$ cat src/rtl/udp_rx_stream_reader_pkg.sv
`default_nettype none
// ============================================================================
// Module      : udp_rx_stream_reader_pkg
// Description : Shared constants and types for the UDP receive stream reader.
// Revision    : 1.0
// ============================================================================
package udp_rx_stream_reader_pkg;

  localparam logic [1:0] ST_IDLE  = 2'd0;
  localparam logic [1:0] ST_READ  = 2'd1;
  localparam logic [1:0] ST_DRAIN = 2'd2;

  typedef enum logic [1:0] {
    IDLE  = ST_IDLE,
    READ  = ST_READ,
    DRAIN = ST_DRAIN
  } state_t;

  localparam int HDR_LEN_DEF = 8;
  localparam int RAM_RD_LAT  = 1;
  // Skid entry: {last, data[7:0]}
  localparam int SKID_W      = 9;

endpackage
`default_nettype wire

$ cat src/rtl/udp_rd_skid.sv
`default_nettype none
// ============================================================================
// Module      : udp_rd_skid
// Description : Two-entry FIFO absorbing RAM read data while the sink stalls.
// Revision    : 1.0
// ============================================================================
module udp_rd_skid
  import udp_rx_stream_reader_pkg::*;
(
  input  logic              clk,
  input  logic              rst,
  input  logic              push_i,
  input  logic [SKID_W-1:0] push_data_i,
  input  logic              pop_i,
  output logic [1:0]        count_o,
  output logic              valid_o,
  output logic [SKID_W-1:0] data_o
);

  logic [SKID_W-1:0] mem_q [2];
  logic              wr_ptr_q;
  logic              rd_ptr_q;
  logic [1:0]        count_q;

  always_ff @(posedge clk or posedge rst) begin
    if (rst) begin
      mem_q[0] <= '0;
      mem_q[1] <= '0;
      wr_ptr_q <= 1'b0;
      rd_ptr_q <= 1'b0;
      count_q  <= 2'd0;
    end else begin
      if (push_i) begin
        mem_q[wr_ptr_q] <= push_data_i;
        wr_ptr_q        <= ~wr_ptr_q;
      end
      if (pop_i) begin
        rd_ptr_q <= ~rd_ptr_q;
      end
      case ({push_i, pop_i})
        2'b10:   count_q <= count_q + 2'd1;
        2'b01:   count_q <= count_q - 2'd1;
        default: count_q <= count_q;
      endcase
    end
  end

  assign count_o = count_q;
  assign valid_o = (count_q != 2'd0);
  assign data_o  = valid_o ? mem_q[rd_ptr_q] : '0;

endmodule
`default_nettype wire

$ cat src/rtl/udp_rx_stream_reader.sv
`default_nettype none
// ============================================================================
// Module      : udp_rx_stream_reader
// Description : Streams a received UDP payload out of the receive RAM.
//               Optional drop counter enabled by UDP_RX_RD_DROP_CNT_EN.
// Revision    : 1.0
// ============================================================================
module udp_rx_stream_reader
  import udp_rx_stream_reader_pkg::*;
#(
  parameter int ADDR_W  = 11,
  parameter int HDR_LEN = HDR_LEN_DEF
) (
  input  logic              clk,
  input  logic              rst,
  input  logic              udp_rec_data_valid,
  input  logic [15:0]       udp_rec_data_length,
  output logic [ADDR_W-1:0] udp_rec_ram_read_addr,
  input  logic [7:0]        udp_rec_ram_rdata,
  output logic [7:0]        m_data,
  output logic              m_valid,
  input  logic              m_ready,
  output logic              m_last,
  output logic [15:0]       m_len,
  output logic              busy,
  output logic              overrun
`ifdef UDP_RX_RD_DROP_CNT_EN
  ,
  output logic [15:0]       drop_cnt
`endif
);

  localparam logic [15:0] c_depth = 16'(32'd1 << ADDR_W);
  localparam logic [15:0] c_hdr   = 16'(HDR_LEN);

  state_t                state_q;
  logic                  valid_q;
  logic                  valid_qq;
  logic [15:0]           m_len_q;
  logic [ADDR_W:0]       rd_cnt_q;
  logic [ADDR_W:0]       rd_cnt_d;
  logic [RAM_RD_LAT-1:0] rv_q;
  logic [RAM_RD_LAT-1:0] rl_q;
  logic                  busy_q;
  logic                  overrun_q;

  logic                  w_rise;
  logic                  w_fall;
  logic                  w_len_ok;
  logic [15:0]           w_pay;
  logic [15:0]           w_len;
  logic                  w_pop;
  logic [1:0]            w_cnt;
  logic [2:0]            w_occ;
  logic                  w_room;
  logic                  w_issue;
  logic                  w_last_rd;
  logic                  w_sk_valid;
  logic [SKID_W-1:0]     w_sk_data;

  // Edge detection runs on the registered copy, giving the fixed 3-cycle latency.
  assign w_rise   = valid_q & ~valid_qq;
  assign w_fall   = ~valid_q & valid_qq;
  assign w_len_ok = (udp_rec_data_length > c_hdr);
  assign w_pay    = udp_rec_data_length - c_hdr;
  assign w_len    = (w_pay > c_depth) ? c_depth : w_pay;

  // Occupancy counts the entry leaving this cycle so a steady stream has no bubbles.
  assign w_pop     = w_sk_valid & m_ready;
  assign w_occ     = {1'b0, w_cnt} + 3'($countones(rv_q)) - {2'b00, w_pop};
  assign w_room    = (w_occ < 3'd2);
  assign w_issue   = (state_q == READ) && (16'(rd_cnt_q) != m_len_q) && w_room;
  assign w_last_rd = (16'(rd_cnt_q) == (m_len_q - 16'd1));
  assign rd_cnt_d  = rd_cnt_q + 1'b1;

  always_ff @(posedge clk or posedge rst) begin
    if (rst) begin
      state_q   <= IDLE;
      valid_q   <= 1'b0;
      valid_qq  <= 1'b0;
      m_len_q   <= '0;
      rd_cnt_q  <= '0;
      rv_q      <= '0;
      rl_q      <= '0;
      busy_q    <= 1'b0;
      overrun_q <= 1'b0;
    end else begin
      valid_q   <= udp_rec_data_valid;
      valid_qq  <= valid_q;
      overrun_q <= w_fall & busy_q;
      rv_q[0]   <= w_issue;
      rl_q[0]   <= w_issue & w_last_rd;
      for (int i = 1; i < RAM_RD_LAT; i++) begin
        rv_q[i] <= rv_q[i-1];
        rl_q[i] <= rl_q[i-1];
      end
      case (state_q)
        IDLE: begin
          if (w_rise && w_len_ok) begin
            state_q  <= READ;
            m_len_q  <= w_len;
            rd_cnt_q <= '0;
            busy_q   <= 1'b1;
          end
        end
        READ: begin
          if (w_issue) begin
            rd_cnt_q <= rd_cnt_d;
            if (16'(rd_cnt_d) == m_len_q) begin
              state_q <= DRAIN;
            end
          end
        end
        DRAIN: begin
          if (w_pop && m_last) begin
            state_q <= IDLE;
            busy_q  <= 1'b0;
          end
        end
        default: begin
          state_q <= IDLE;
          busy_q  <= 1'b0;
        end
      endcase
    end
  end

  udp_rd_skid u_skid (
    .clk         (clk),
    .rst         (rst),
    .push_i      (rv_q[RAM_RD_LAT-1]),
    .push_data_i ({rl_q[RAM_RD_LAT-1], udp_rec_ram_rdata}),
    .pop_i       (w_pop),
    .count_o     (w_cnt),
    .valid_o     (w_sk_valid),
    .data_o      (w_sk_data)
  );

  assign udp_rec_ram_read_addr = (state_q == READ) ? rd_cnt_q[ADDR_W-1:0] : '0;
  assign m_valid = w_sk_valid;
  assign m_data  = w_sk_data[7:0];
  assign m_last  = w_sk_data[8];
  assign m_len   = m_len_q;
  assign busy    = busy_q;
  assign overrun = overrun_q;

`ifdef UDP_RX_RD_DROP_CNT_EN
  logic [15:0] drop_cnt_q;

  always_ff @(posedge clk or posedge rst) begin
    if (rst) begin
      drop_cnt_q <= '0;
    end else if (busy_q && (w_rise || w_fall) && (drop_cnt_q != 16'hFFFF)) begin
      drop_cnt_q <= drop_cnt_q + 16'd1;
    end
  end

  assign drop_cnt = drop_cnt_q;
`endif

endmodule
`default_nettype wire

$ cat config.mk
export PLATFORM = asap7
export DESIGN_NAME = udp_rx_stream_reader
export DESIGN_NICKNAME = d
export VERILOG_FILES = /design/src/rtl/udp_rx_stream_reader_pkg.sv /design/src/rtl/udp_rd_skid.sv /design/src/rtl/udp_rx_stream_reader.sv
export SDC_FILE = /design/constraint.sdc
export NUM_CORES = 1
export LEC_CHECK = 0
export BUFFER_PORTS_ARGS = -buffer_cell BUFx2_ASAP7_75t_R
export CELL_PAD_IN_SITES_DETAIL_PLACEMENT = 1
export CELL_PAD_IN_SITES_GLOBAL_PLACEMENT = 2
export CORE_ASPECT_RATIO = 1.5
export CORE_MARGIN = 1
export CORE_UTILIZATION = 38
export CORNER = TC
export CTS_BUF_LIST = BUFx16f_ASAP7_75t_R
export DETAILED_ROUTE_END_ITERATION = 10
export GPL_TIMING_DRIVEN = 0
export PLACE_DENSITY = 0.88
export SYNTH_ARGS = -nofsm -noshare
export SYNTH_HDL_FRONTEND = slang
export SYNTH_SLANG_ARGS = --single-unit
$ cat constraint.sdc
# times in ps, capacitances in fF
create_clock -name clk -period 460 [get_ports clk]
set_input_delay 69 -clock clk [delete_from_list [all_inputs] [get_ports clk]]
set_output_delay 69 -clock clk [all_outputs]
set_load 0.5 [all_outputs]
## Yosys cells after proc, flatten, opt, wreduce, memory -nomap -nowiden

Cells that the tools add are included.

| operators by class | value |
|---|---|
| reductions and logical operators | 13 |
| mux-type cells | 21 |
| bitwise logic cells | 12 |
| add/sub/neg operators | 7 |
| multipliers | 0 |
| magnitude comparators | 6 |
| eq/ne operators | 11 |
| shift operators | 0 |
| divide/modulo/power cells | 0 |

Operators by type and width:

| kind | count |
|---|---|
| $mux W9 | 5 |
| $eq A12 B16 Y1 | 2 |
| $mux W12 | 2 |
| $pmux W12 S2 | 1 |
| $bwmux W18 | 1 |
| $gt A16 B12 Y1 const B | 1 |
| $gt A16 B4 Y1 const B | 1 |
| $mux W16 | 1 |
| $ne A12 B16 Y1 | 1 |
| $sub A16 B1 Y16 const B | 1 |
| $sub A16 B4 Y16 const B | 1 |
| $add A12 B1 Y12 const B | 1 |
| $mux W11 | 1 |
| $demux W9 S1 | 1 |
| $mux W2 | 4 |
| $ne A2 B2 Y1 const B | 3 |
| $pmux W2 S3 | 1 |
| $reduce_and A3 Y1 | 2 |
| $reduce_bool A2 Y1 | 3 |
| $and A1 B1 Y1 | 5 |
| $logic_and A1 B1 Y1 | 5 |
| $not A1 Y1 | 5 |
| $eq A2 B1 Y1 const B | 2 |
| $eq A2 B2 Y1 const B | 2 |
| other kinds (15) | 18 |

| word-level totals | value |
|---|---|
| memories | 0 |
| ROM bits | 0 |
| word-level logic and storage cells | 84 |
| memory bits (writable) | 0 |
| register bits after elaboration | 58 |
| bits in latches | 0 |
| input bits | 28 |

## Longest topological paths before layout

Gate-level depths: netlist of run 1.

| logic depth | value |
|---|---|
| depth in word-level cells | 8 |
| depth in mapped cells | 9 |
| gate-level depth less buffers | 7 |

## Modules after synthesis

Synthesis of run 1 repeated with hierarchy kept, for this count alone.

| second synthesis, totals | value |
|---|---|
| cells, all modules | 440 |
| area, all modules | 58.028 um^2 |

By module, submodules not included:

| module | area an instance (um^2) | cells an instance | instances |
|---|---|---|---|
| udp_rx_stream_reader | 41.378 | 331 | 1 |
| udp_rd_skid | 16.650 | 109 | 1 |

## Worst setup path after synthesis of run 1

No wires, ideal clock.

| timing | value |
|---|---|
| kind | register -> register |
| start point | register rd_cnt_q[2] |
| end point | register state_q[1] |
| slack | 120.6 ps |
| setup time | 25.7 ps |
| arrival | 313.7 ps |
| period minus slack after synthesis | 339.4 ps |
| cell stages (with the launch flop) | 9 |
| path through | DFFASRHQNx1 BUFx6f OR4x1 BUFx6f OR3x2 XNOR2x1 OR5x1 OR5x1 OAI21x1 |

| on the way | value |
|---|---|
| word-level cells in the longest chain between the ends | 5 |

RTL lines:

| element | RTL line | text |
|---|---|---|
| start: declaration | udp_rx_stream_reader.sv:40 | `logic [ADDR_W:0] rd_cnt_q;` |
| start signal: assignment | udp_rx_stream_reader.sv:108 | `rd_cnt_q <= rd_cnt_d;` |
| branches (longest 4 deep; another with $add A12 B1 Y12) | -- |  |
| $reduce_and A4 Y1 (no line) (*) | -- |  |
| end signal: assignment | udp_rx_stream_reader.sv:78 | `state_q <= IDLE;` |
| end signal: assignment | udp_rx_stream_reader.sv:100 | `state_q <= READ;` |
| end signal: assignment | udp_rx_stream_reader.sv:110 | `state_q <= DRAIN;` |
| end: declaration | udp_rx_stream_reader.sv:36 | `state_t state_q;` |

Mark *: on every way between the ends.
A chain may end at the register's enable or synchronous reset.

## Worst setup path after layout of run 1

| timing | value |
|---|---|
| start point | register rd_cnt_q[2] |
| end point | register state_q[0] |

Same word-level chain as after synthesis.

==> metrics.md, run 1 <==
| Metric | Value |
|---|---|
| Leading area contributor after synthesis | DFFASRHQNx1 |
| First-pass GRT wire length | 1870 um |
| R2R depth | 8 |
| CORE AREA | 138 um2 |
| Fin. Hold Viols | 0 |
| Layout fillers | 957 |
| Sequential fraction of the synthesis area | 38.6% |
| Detail Route Antenna Nets | 0 |
| Initial Utilization | 38.6% |
| TritonCTS clock tree | done |
| Row count | 53 |
| Initial drt markers | 65 |
| I/O Buffers | 61 |
| Largest net degree at the start of global routing | 32 |
| Hold Crit Class | in -> reg |
| CTS max path bufs | 2 |
| Gpl congestion | 0.518 |
| Peak VDD IR | 3730 uV |
| RR Startpoint | rd_cnt_q[2] |
| Power per cell area | 12,100 nW/um2 |
| Yosys reg bits | 54 |
| Worst rel slew slack | 63.7% |
| CTS buffer count | 5 |
| Nets@finish | 544 |
| 1st-pass router iterations | 3 |
| M4 Usage GRT | 1.80% |
| Number of global-route vias before repair | 3,855 |
| Worst path required time | 494 ps |
| DP Area | 63.4 um2 |
| Most common cell after layout, fill and taps aside | BUFx2 |
| Worst Hold End | valid_q |
| FF/Latch Area | 20.5 um2 |
| Cell area after layout | 65.2 um2 |
| CP Capture Type | flip-flop |
| Drt wl/cell | 1.91 um |
| Syn Area/Cell | 0.136 um2 |
| GR peak layer | M3 |
| Synth cell types | 36 |
| R2R Path End | state_q[0] |
| Post-synthesis cell area | 53.1 um2 |
| Share of cells above drive strength 1 | 38.3% |
| Setup TNS | 0 ps |
| Residual DRC | 0 |
| Final-report setup violation count | 0 |
| Max_cap viols | 0 |
| Post-CTS resize count | 0 |
| Final Max Tran Viols | 0 |
| M3 Use GR | 19.4% |
| Mapped Cells | 391 |
| Slew @ Worst Pin | 116 ps |
| Status | complete, no violations |
| Clock transition at path regs | 14 ps |
| Largest cells by area after synthesis | DFFASRHQNx1 (39%), NAND2x1 (6.3%), OA21x2 (5.0%) |
| Die area | 192 um2 |
| Num Clock Sinks | 54 |
| Reg2reg setup slack | 98 ps |
| Post-CTS setup buffers | 0 |
| Worst Min Path Start | udp_rec_data_valid |
| Worst setup SP type | flip-flop |
| Area occupied by multi-input gates | 28.1 um2 |
| Worst-skew pair later-pin latency | 43 ps |
| H-tree depth | 2 |
| Clock skew | 4.24 ps |
| Antenna cells | 0 |
| Setup CP Type | reg -> reg |
| Most frequent cells in the layout | BUFx2 (90), DFFASRHQNx1 (54), TIEHIx1 (54) |
| Worst EP arrival | 397 ps |
| Via count | 3,789 |
| P&R area growth vs syn | 22.8% |
| Die Height | 16.5 um |
| Period utilization | 78.8% |
| Routed WL | 1190 um |
| Period minus WS final | 362 ps |
| Vias per Instance | 6.08 |
| Worst Hold Depth | 1 |
| YS warnings | 1 |
| Total gr overflow | 0 |
| Gr usage total | 7.74% |
| Io pins | 67 |
| Die X | 11.7 um |
| RSZ-0062 raised after global routing | no |
| Area fraction of the dominant cell type after synthesis | 38.6% |
| Clk root buf | BUFx16f |
| Crit path max fanout | 9 |
| DP HPWL | 979 um |
| Hold_buf cts | 0 |
| Leak Pwr | 50.2 nW |
| M2 GRT Util | 13.1% |
| FMAX | 2760 MHz |
[worst max-delay path: stages (launching register included)]
cell and delay, ps:
DFFASRHQNx1 60, BUFx6f 27, OR4x1 43, BUFx6f 24, OR3x2 42, XNOR2x1 23
OR5x1 48, OR5x1 57, AO21x2 29
[cell usage after synthesis (all sizes together)]
cell       number
AO31            1
AO32            4
AOI211          2
OR5             4
NOR2            6
TIELO           1
NAND2          38
BUF            31
NAND3           1
OA211          13
OR4            12
AND5            1
XNOR2          17
OAI21          13
AND4            5
XOR2           16
TIEHI           1
INV            46
AND2           11
OA21           26
OA22            2
OR2            11
AND3           17
DFFASRHQN      54
AO22            1
OAI22           6
AO221           1
NOR3            4
AO21           19
AOI21           5
OR3            22
[registers in the layout, indices dropped and copies added, names as in the netlist]
register / cells
m_len: 12
rv_q: 1
u_skid.wr_ptr_q: 1
valid_q: 1
u_skid.mem_q: 18
u_skid.count_o: 2
overrun: 1
u_skid.rd_ptr_q: 1
rd_cnt_q: 12
state_q: 2
busy: 1
valid_qq: 1
rl_q: 1
[cell families after synthesis]
kind of cell	count (synthesis)	share of synthesized area [%]
AND/OR/NAND/NOR	132	23.3
AO/OA/AOI/OAI	93	19.7
buffers and inverters	77	8.32
flip-flops	54	38.6
XOR/XNOR	33	10.0
other	2	0.165
[per-layer routing]
metal	share of wire (%)	wire length (um)
M5	3.7	44
M7	0	0
M6	0	0
M4	4.7	56
M2	32	376
M3	60	713
[how the worst max path moves through the flow]
stage                           start         end  slack (ps)  cells after the start
after detailed placement  rd_cnt_q[2]  state_q[1]         100                      8
after floorplan           rd_cnt_q[2]  state_q[1]         121                      8
final                     rd_cnt_q[2]  state_q[0]          98                      8
after global routing      rd_cnt_q[2]  state_q[0]          92                      8
after global placement    rd_cnt_q[2]  state_q[1]         103                      8
after CTS                 rd_cnt_q[2]  state_q[0]         100                      8
[power by group]
part | internal [W] | switching, W | leakage [nW]
clock network | 0.0000769 | 0.0000513 | 2.69
registers | 0.000184 | 0.0000360 | 8.95
logic | 0.000228 | 0.000211 | 38.6
[area by class of cell]
type | count | share of cell area, %
Buffer | 31 | 3.69
Clock buffer | 5 | 2.46
Clock inverter | 3 | 0.246
Inverter | 46 | 3.11
Multi-Input combinational cell | 258 | 43.1
Sequential cell | 54 | 31.4
Tap cell | 106 | 4.74
Tie cell | 58 | 3.89
Timing Repair Buffer | 62 | 7.31
[per-stage QoR]
step                worst slack [ps]  hold slack [ps]  std cells  util [%]  total power [W]
floorplan                        121             52.7        447         -         0.000575
global placement                 103             54.3        614      45.9         0.000659
detailed placement               100             55.4        615      46.1         0.000666
CTS                              100             27.7        623      47.4         0.000794
global route                    91.5             28.0        623      47.4         0.000819
finish                          97.7             29.5        623      47.4         0.000788
(Power assumes the default switching activity.)
==> inputs of run 2 (changes only) <==
- CORE_UTILIZATION: 38 -> 34
- PLACE_DENSITY: 0.88 -> 0.84
- clock period: 460 -> 310 ps (I/O delays scaled with it)
==> run 2 against run 1 <==
  * Die area grew 10%
  * Maximum frequency grew 9.3%
  * Worst setup slack lost 120 ps
  * Sequential share of layout area shrank 0.88 points
  * The flow now finishes with violations (negative setup slack)
  * Via count grew 1.4%
  * Global-route usage shrank 0.34 points
  * Sequential power grew 48%
  * Critical path depth is the same
  * Critical endpoint unchanged
  * Power grew 53%
==> metrics.md, run 2 (synthesis gave the netlist of run 1 again) <==
| Metric | Value |
|---|---|
| Status | complete, but fails checks |
| Failing checks | negative setup slack |
| Gr usage total | 7.41% |
| Power per cell area | 18,000 nW/um2 |
| Drt wl/cell | 1.94 um |
| Routed WL | 1250 um |
| Antenna cells | 0 |
| First-pass GRT wire length | 2000 um |
| Hold Crit Class | in -> reg |
| Most common cell after layout, fill and taps aside | BUFx2 |
| Most frequent cells in the layout | BUFx2 (82), DFFASRHQNx1 (54), TIEHIx1 (54) |
| Worst Path Buf+Inv | 2 |
| H-tree depth | 2 |
| Initial Utilization | 34.6% |
| FMAX | 3020 MHz |
| Period minus WS final | 331 ps |
| Worst Min Path Start | udp_rec_data_valid |
| Worst rel slew slack | 64.0% |
| Worst-skew pair later-pin latency | 42 ps |
| Largest Register | u_skid.mem_q |
| P&R area growth vs syn | 26.3% |
| Number of global-route vias before repair | 4,032 |
| Leak Pwr | 53.8 nW |
| Final-report setup violation count | 8 |
| Crit path max fanout | 7 |
| Final Max Tran Viols | 0 |
| Die Height | 17.3 um |
| Gpl congestion | 0.530 |
| CP Capture Type | flip-flop |
| Share of cells above drive strength 1 | 41.0% |
| Via count | 3,842 |
| Clock skew | 3.50 ps |
| CP Cell Sequence | BUFx6f -> OR4x1 -> BUFx6f -> OR3x2 -> XNOR2x1 -> OR5x1 -> OR5x1 -> AO21x2 |
| RSZ-0062 raised after global routing | yes |
| Slew @ Worst Pin | 115 ps |
| Detail Route Antenna Nets | 0 |
| TritonCTS clock tree | done |
| CP startpoint | rd_cnt_q[2] |
| I/O Buffers | 61 |
| Max_cap viols | 0 |
| RR Startpoint | rd_cnt_q[2] |
| Setup CP Type | reg -> reg |
| Pre-CTS worst setup slack | -31.5 ps |
| Fin. Hold Viols | 0 |
| Peak VDD IR | 5890 uV |
| Num Clock Sinks | 54 |
| Worst path required time | 344 ps |
| Worst stage delay on the critical path | 60 ps |
| Die X | 12.2 um |
| Final worst setup slack | -21.4 ps |
| CP max-delay cell | DFFASRHQNx1 |
| Max reg flops | 18 |
| Top delay family on crit path | simple AND/OR/NAND/NOR gates |
| Period utilization | 107% |
| Worst setup SP type | flip-flop |
| Clock transition at path regs | 13 ps |
| Row count | 56 |
| Io pins | 67 |
| Die area | 211 um2 |
| Initial drt markers | 62 |
| CTS max path bufs | 2 |
| Hold_buf cts | 0 |
| Overall Power | 0.00121 W |
| Clk root buf | BUFx16f |
| Vias per Instance | 5.97 |
| Residual DRC | 0 |
| Largest net degree at the start of global routing | 32 |
| Total gr overflow | 0 |
| CORE AREA | 153 um2 |
| Setup TNS | -64.8 ps |
| Nets@finish | 559 |
| Worst EP arrival | 366 ps |
| CTS buffer count | 5 |
| DP HPWL | 996 um |
| 1st-pass router iterations | 4 |
==> run 2: cell count changes in the layout (fill, tap and decap cells not counted), sizes merged <==
| cell | before | now |
|---|---|---|
| BUF | 98 | 112 |
| OA21 | 26 | 27 |
==> run 2: final timing paths <==
path,to,slack [ps],depth (start not counted)
max in group asynchronous,state_q[0],201,3
max reg2reg,state_q[0],-21,8
min reg2reg,valid_qq,57,1
min in group asynchronous,u_skid.mem_q[0],30,2
min,valid_q,7,1
max,state_q[0],-21,8
==> run 2: timing repair <==
| item | in CTS | in global routing |
|---|---|---|
| setup endpoints to repair | 14 | 14 |
| pin swaps | 10 | 4 |
| resized for setup | 5 | 4 |
| gates cloned | 1 | 0 |
| setup buffers | 13 | 2 |
==> run 2: worst reg2reg max path: cells and delay by family (launching register included) <==
family          cells  stage delay, ps
xor+xnor            1              23
flops               1              60
simple gates        4             165
compound gates      1              31
buf+inv             2              46
==> run 2: metal layers <==
layer / routed length, um / track usage (%) / vias to the layer above / share of wire [%]
M4: 62 / 1.96 / 31 / 5.0
M6: 0 / 0 / 0 / 0
M1: - / - / 1535 / -
M7: 0 / 0 / - / 0
M3: 746 / 18.5 / 128 / 60
M5: 30 / 1.76 / 0 / 2.4
M2: 408 / 13.1 / 2148 / 33
==> run 2: power breakdown <==
group | leakage, nW | switching, W | internal (W) | total [W]
Combinational | 42.1 | 0.000324 | 0.000364 | 0.000688
Clock | 2.76 | 0.0000783 | 0.000115 | 0.000193
Sequential | 8.95 | 0.0000525 | 0.000274 | 0.000326
Total | 53.8 | 0.000455 | 0.000752 | 0.00121
==> run 2: through the flow <==
stage               hold WS (ps)  instances  cell area [um2]  utilization (%)
floorplan                   36.1        447             55.6                -
global placement            52.0        620             63.4             41.3
detailed placement          52.0        621             63.7             41.5
CTS                         4.96        642             66.8             43.5
global route                4.61        644             67.1             43.7
finish                      6.75        644             67.1             43.7
==> run 2: cell type report <==
| cell class | count | area, um2 |
|---|---|---|
| well taps | 112 | 3.27 |
| tie cells | 58 | 2.54 |
| inverters | 46 | 2.04 |
| clock buffers | 5 | 1.60 |
| plain buffers | 30 | 2.49 |
| multi-input cells | 259 | 28.3 |
| clock inverters | 3 | 0.204 |
| flip-flops and latches | 54 | 20.5 |
| fillers | 1018 | 86.4 |
| repair buffers | 77 | 6.14 |
==> inputs of run 3 (changes only) <==
- CTS_CLUSTER_SIZE: not set -> 25
- GPL_TIMING_DRIVEN: 0 -> not set
- SYNTH_HIERARCHICAL: not set -> 1
- SYNTH_MINIMUM_KEEP_SIZE: not set -> 0
==> run 3 against run 2 <==
  * Via count rose by 21%
  * Largest power group is now clock
  * Global-route usage rose by 0.73 points
  * Largest cell class unchanged
  * Worst setup slack got worse by 3.0 ps
  * The flow still finishes with violations (negative setup slack)
  * Sequential share of layout area fell by 3.7 points
  * Count of clock-buffer cells in the layout did not move
  * Flip-flop and latch count did not move
  * Critical path type unchanged
  * Sequential power fell by 59%
  * Hold slack got worse by 0.61 ps
  * Power fell by 70%
==> metrics.md, run 3 <==
| Metric | Value |
|---|---|
| FFs w/ async S/R, synth | 100% |
| Worst stage delay on the critical path | 67 ps |
| Power per cell area | 4780 nW/um2 |
| Hold Crit Class | in -> reg |
| Worst Min Path Start | udp_rec_data_valid |
| CTS max path bufs | 2 |
| Drt wl/cell | 2.04 um |
| Worst path required time | 336 ps |
| Total gr overflow | 0 |
| Status | complete, but fails checks |
| CORE AREA | 167 um2 |
| Most frequent cells in the layout | BUFx3 (79), BUFx2 (62), INVx1 (58) |
| I/O Buffers | 62 |
| Worst Hold Depth | 1 |
| Worst Hold End | valid_q |
| Gr usage total | 8.13% |
| WL M4 | 95 um |
| YS warnings | 33 |
| Failing checks | negative setup slack |
| Antenna cells | 0 |
| Gpl congestion | 0.550 |
| FMAX | 2990 MHz |
| Fin. Hold Viols | 0 |
| Num Clock Sinks | 54 |
| Clock skew | 3.88 ps |
| R2R Path End | state_q[1] |
| Initial drt markers | 111 |
| Clock transition at path regs | 14 ps |
| Area fraction of the dominant cell type after synthesis | 35.3% |
| Period utilization | 108% |
| Slew @ Worst Pin | 184 ps |
| P&R area growth vs syn | 31.4% |
| Nets@finish | 648 |
| Via count | 4,641 |
| Largest Register | u_skid/mem_q |
| Hold_buf cts | 0 |
| CP Cell Sequence | OR5x1 -> OR3x1 -> OR5x1 -> OA211x2 -> OR5x1 -> NAND2x1 |
| Post-synthesis cell area | 58.0 um2 |
| TritonCTS clock tree | done |
| Setup TNS | -196 ps |
| Number of global-route vias before repair | 4,670 |
| Die X | 12.7 um |
| Top-count cell post-synth | INVx1 |
| Largest cells by area after synthesis | DFFASRHQNx1 (35%), XNOR2x2 (5.8%), NAND2x1 (4.8%) |
| Routed WL | 1510 um |
| Peak VDD IR | 2720 uV |
| Vias per Instance | 6.30 |
| Initial Utilization | 34.8% |
| Synth cell types | 38 |
| DR WL M3 | 885 um |
| Final-report setup violation count | 15 |
| Leak Pwr | 76.8 nW |
| Row count | 58 |
| Most Frequent Cell on Critical Path | OR5x1 |
| Die area | 228 um2 |
| DP HPWL | 1250 um |
| RR Startpoint | rd_cnt_q[3] |
| Yosys reg bits | 54 |
| Main synth FF type | DFFASRHQNx1 |
| Final worst setup slack | -24.4 ps |
| Largest net degree at the start of global routing | 33 |
| Max reg flops | 18 |
| Most common cell after layout, fill and taps aside | BUFx3 |
| CP Capture Type | flip-flop |
| Clk root buf | BUFx16f |
| Share of cells above drive strength 1 | 43.2% |
| Overall Power | 0.000365 W |
| Worst-skew pair later-pin latency | 43 ps |
| Worst Path Buf+Inv | 0 |
| First-pass GRT wire length | 2390 um |
| Die Height | 18.0 um |
| Worst setup SP type | flip-flop |
| 1st-pass router iterations | 4 |
| CTS buffer count | 5 |
| Crit path max fanout | 4 |
| Residual DRC | 0 |
| Detail Route Antenna Nets | 0 |
| H-tree depth | 2 |
| Io pins | 67 |
| Worst EP arrival | 360 ps |
| Syn Area/Cell | 0.132 um2 |
| Reg2reg setup slack | -24 ps |
| R2R depth | 6 |
| Mapped Cells | 440 |
| Pre-CTS worst setup slack | -36.2 ps |
| Commonest cells in the netlist | INVx1 (58), DFFASRHQNx1 (54), NAND2x1 (32) |
| Setup CP Type | reg -> reg |
| Final Max Tran Viols | 0 |
| Routed M2 length | 486 um |
| Sequential fraction of the synthesis area | 35.3% |
| Max_cap viols | 0 |
| Final Util | 45.8% |
| RSZ-0062 raised after global routing | yes |
| Period minus WS final | 334 ps |
| Leading area contributor after synthesis | DFFASRHQNx1 |
| Top delay family on crit path | simple AND/OR/NAND/NOR gates |
| Worst rel slew slack | 42.4% |
| CP max-delay cell | OR5x1 |
## run 3: cell count changes after synthesis, moves of 4 or more
cell | before | now
BUFx2 | 29 | 23
INVx1 | 46 | 58
OR3x1 | 20 | 26
AND2x2 | 11 | 15
AND3x1 | 17 | 30
BUFx3 | 0 | 5
OAI21x1 | 13 | 9
OR5x1 | 4 | 11
NOR2x1 | 6 | 11
XOR2x2 | 16 | 8
NAND2x1 | 38 | 32
XNOR2x2 | 15 | 21
AND4x1 | 5 | 11
OR2x2 | 10 | 5
## run 3: logic make-up after synthesis
family	after synthesis	share of synthesized area, %
buffers and inverters	92	9.45
other	3	0.226
AO/OA/AOI/OAI	99	20.2
flip-flops	54	35.3
XOR/XNOR	29	8.02
AND/OR/NAND/NOR	163	26.9
## run 3: cell type report
cell class	count	area (um2)
fill	1131	90.3
multi-input combinational	291	32.4
sequential	54	20.5
timing repair buffer	150	12.7
tap	116	3.38
inverter	60	2.67
tie	58	2.54
clock buffer	5	1.60
clock inverter	3	0.452
## run 3: report_power, final
part           total [W]  internal, W  switching (W)  leakage (nW)
logic          0.0000312    0.0000127      0.0000184          65.1
registers       0.000135     0.000135    0.000000261          8.81
clock network   0.000199     0.000116      0.0000825          2.83
## run 3: worst max path at each step
stage                      startpoint  depth (start not counted)          to  slack, ps
after global placement    rd_cnt_q[3]                          7  state_q[1]        -30
after global routing      rd_cnt_q[3]                          6  state_q[1]        -31
after floorplan           rd_cnt_q[4]                          8  state_q[1]        -38
after detailed placement  rd_cnt_q[3]                          7  state_q[1]        -36
final                     rd_cnt_q[3]                          6  state_q[1]        -24
after CTS                 rd_cnt_q[0]                          7  state_q[1]        -29
## run 3: metrics by stage
step,cells,area [um2],hold slack [ps]
floorplan,495,60.7,36.1
global placement,719,72.9,52.2
detailed placement,719,72.9,52.4
CTS,733,75.8,4.53
global route,737,76.3,4.64
finish,737,76.3,6.14
## run 3: metal layers
layer	part of all wire, %	track usage, %	vias to the layer above
M1	-	-	1815
M2	32	14.5	2598
M3	59	20.2	197
M4	6.3	2.11	31
M5	2.7	1.99	0
M6	0	0	0
M7	0	0	-
## run 3: worst reg2reg max path, stage by stage (launching register included)
cell and delay, ps:
DFFASRHQNx1 64, OR5x1 67, OR3x1 41, OR5x1 40, OA211x2 41, OR5x1 51
NAND2x1 14
## run 3: repair_timing
action,CTS,global route
gates cloned,0,0
setup buffers,6,4
pin swaps,27,11
gates resized for setup,4,2
setup endpoints to repair,14,15
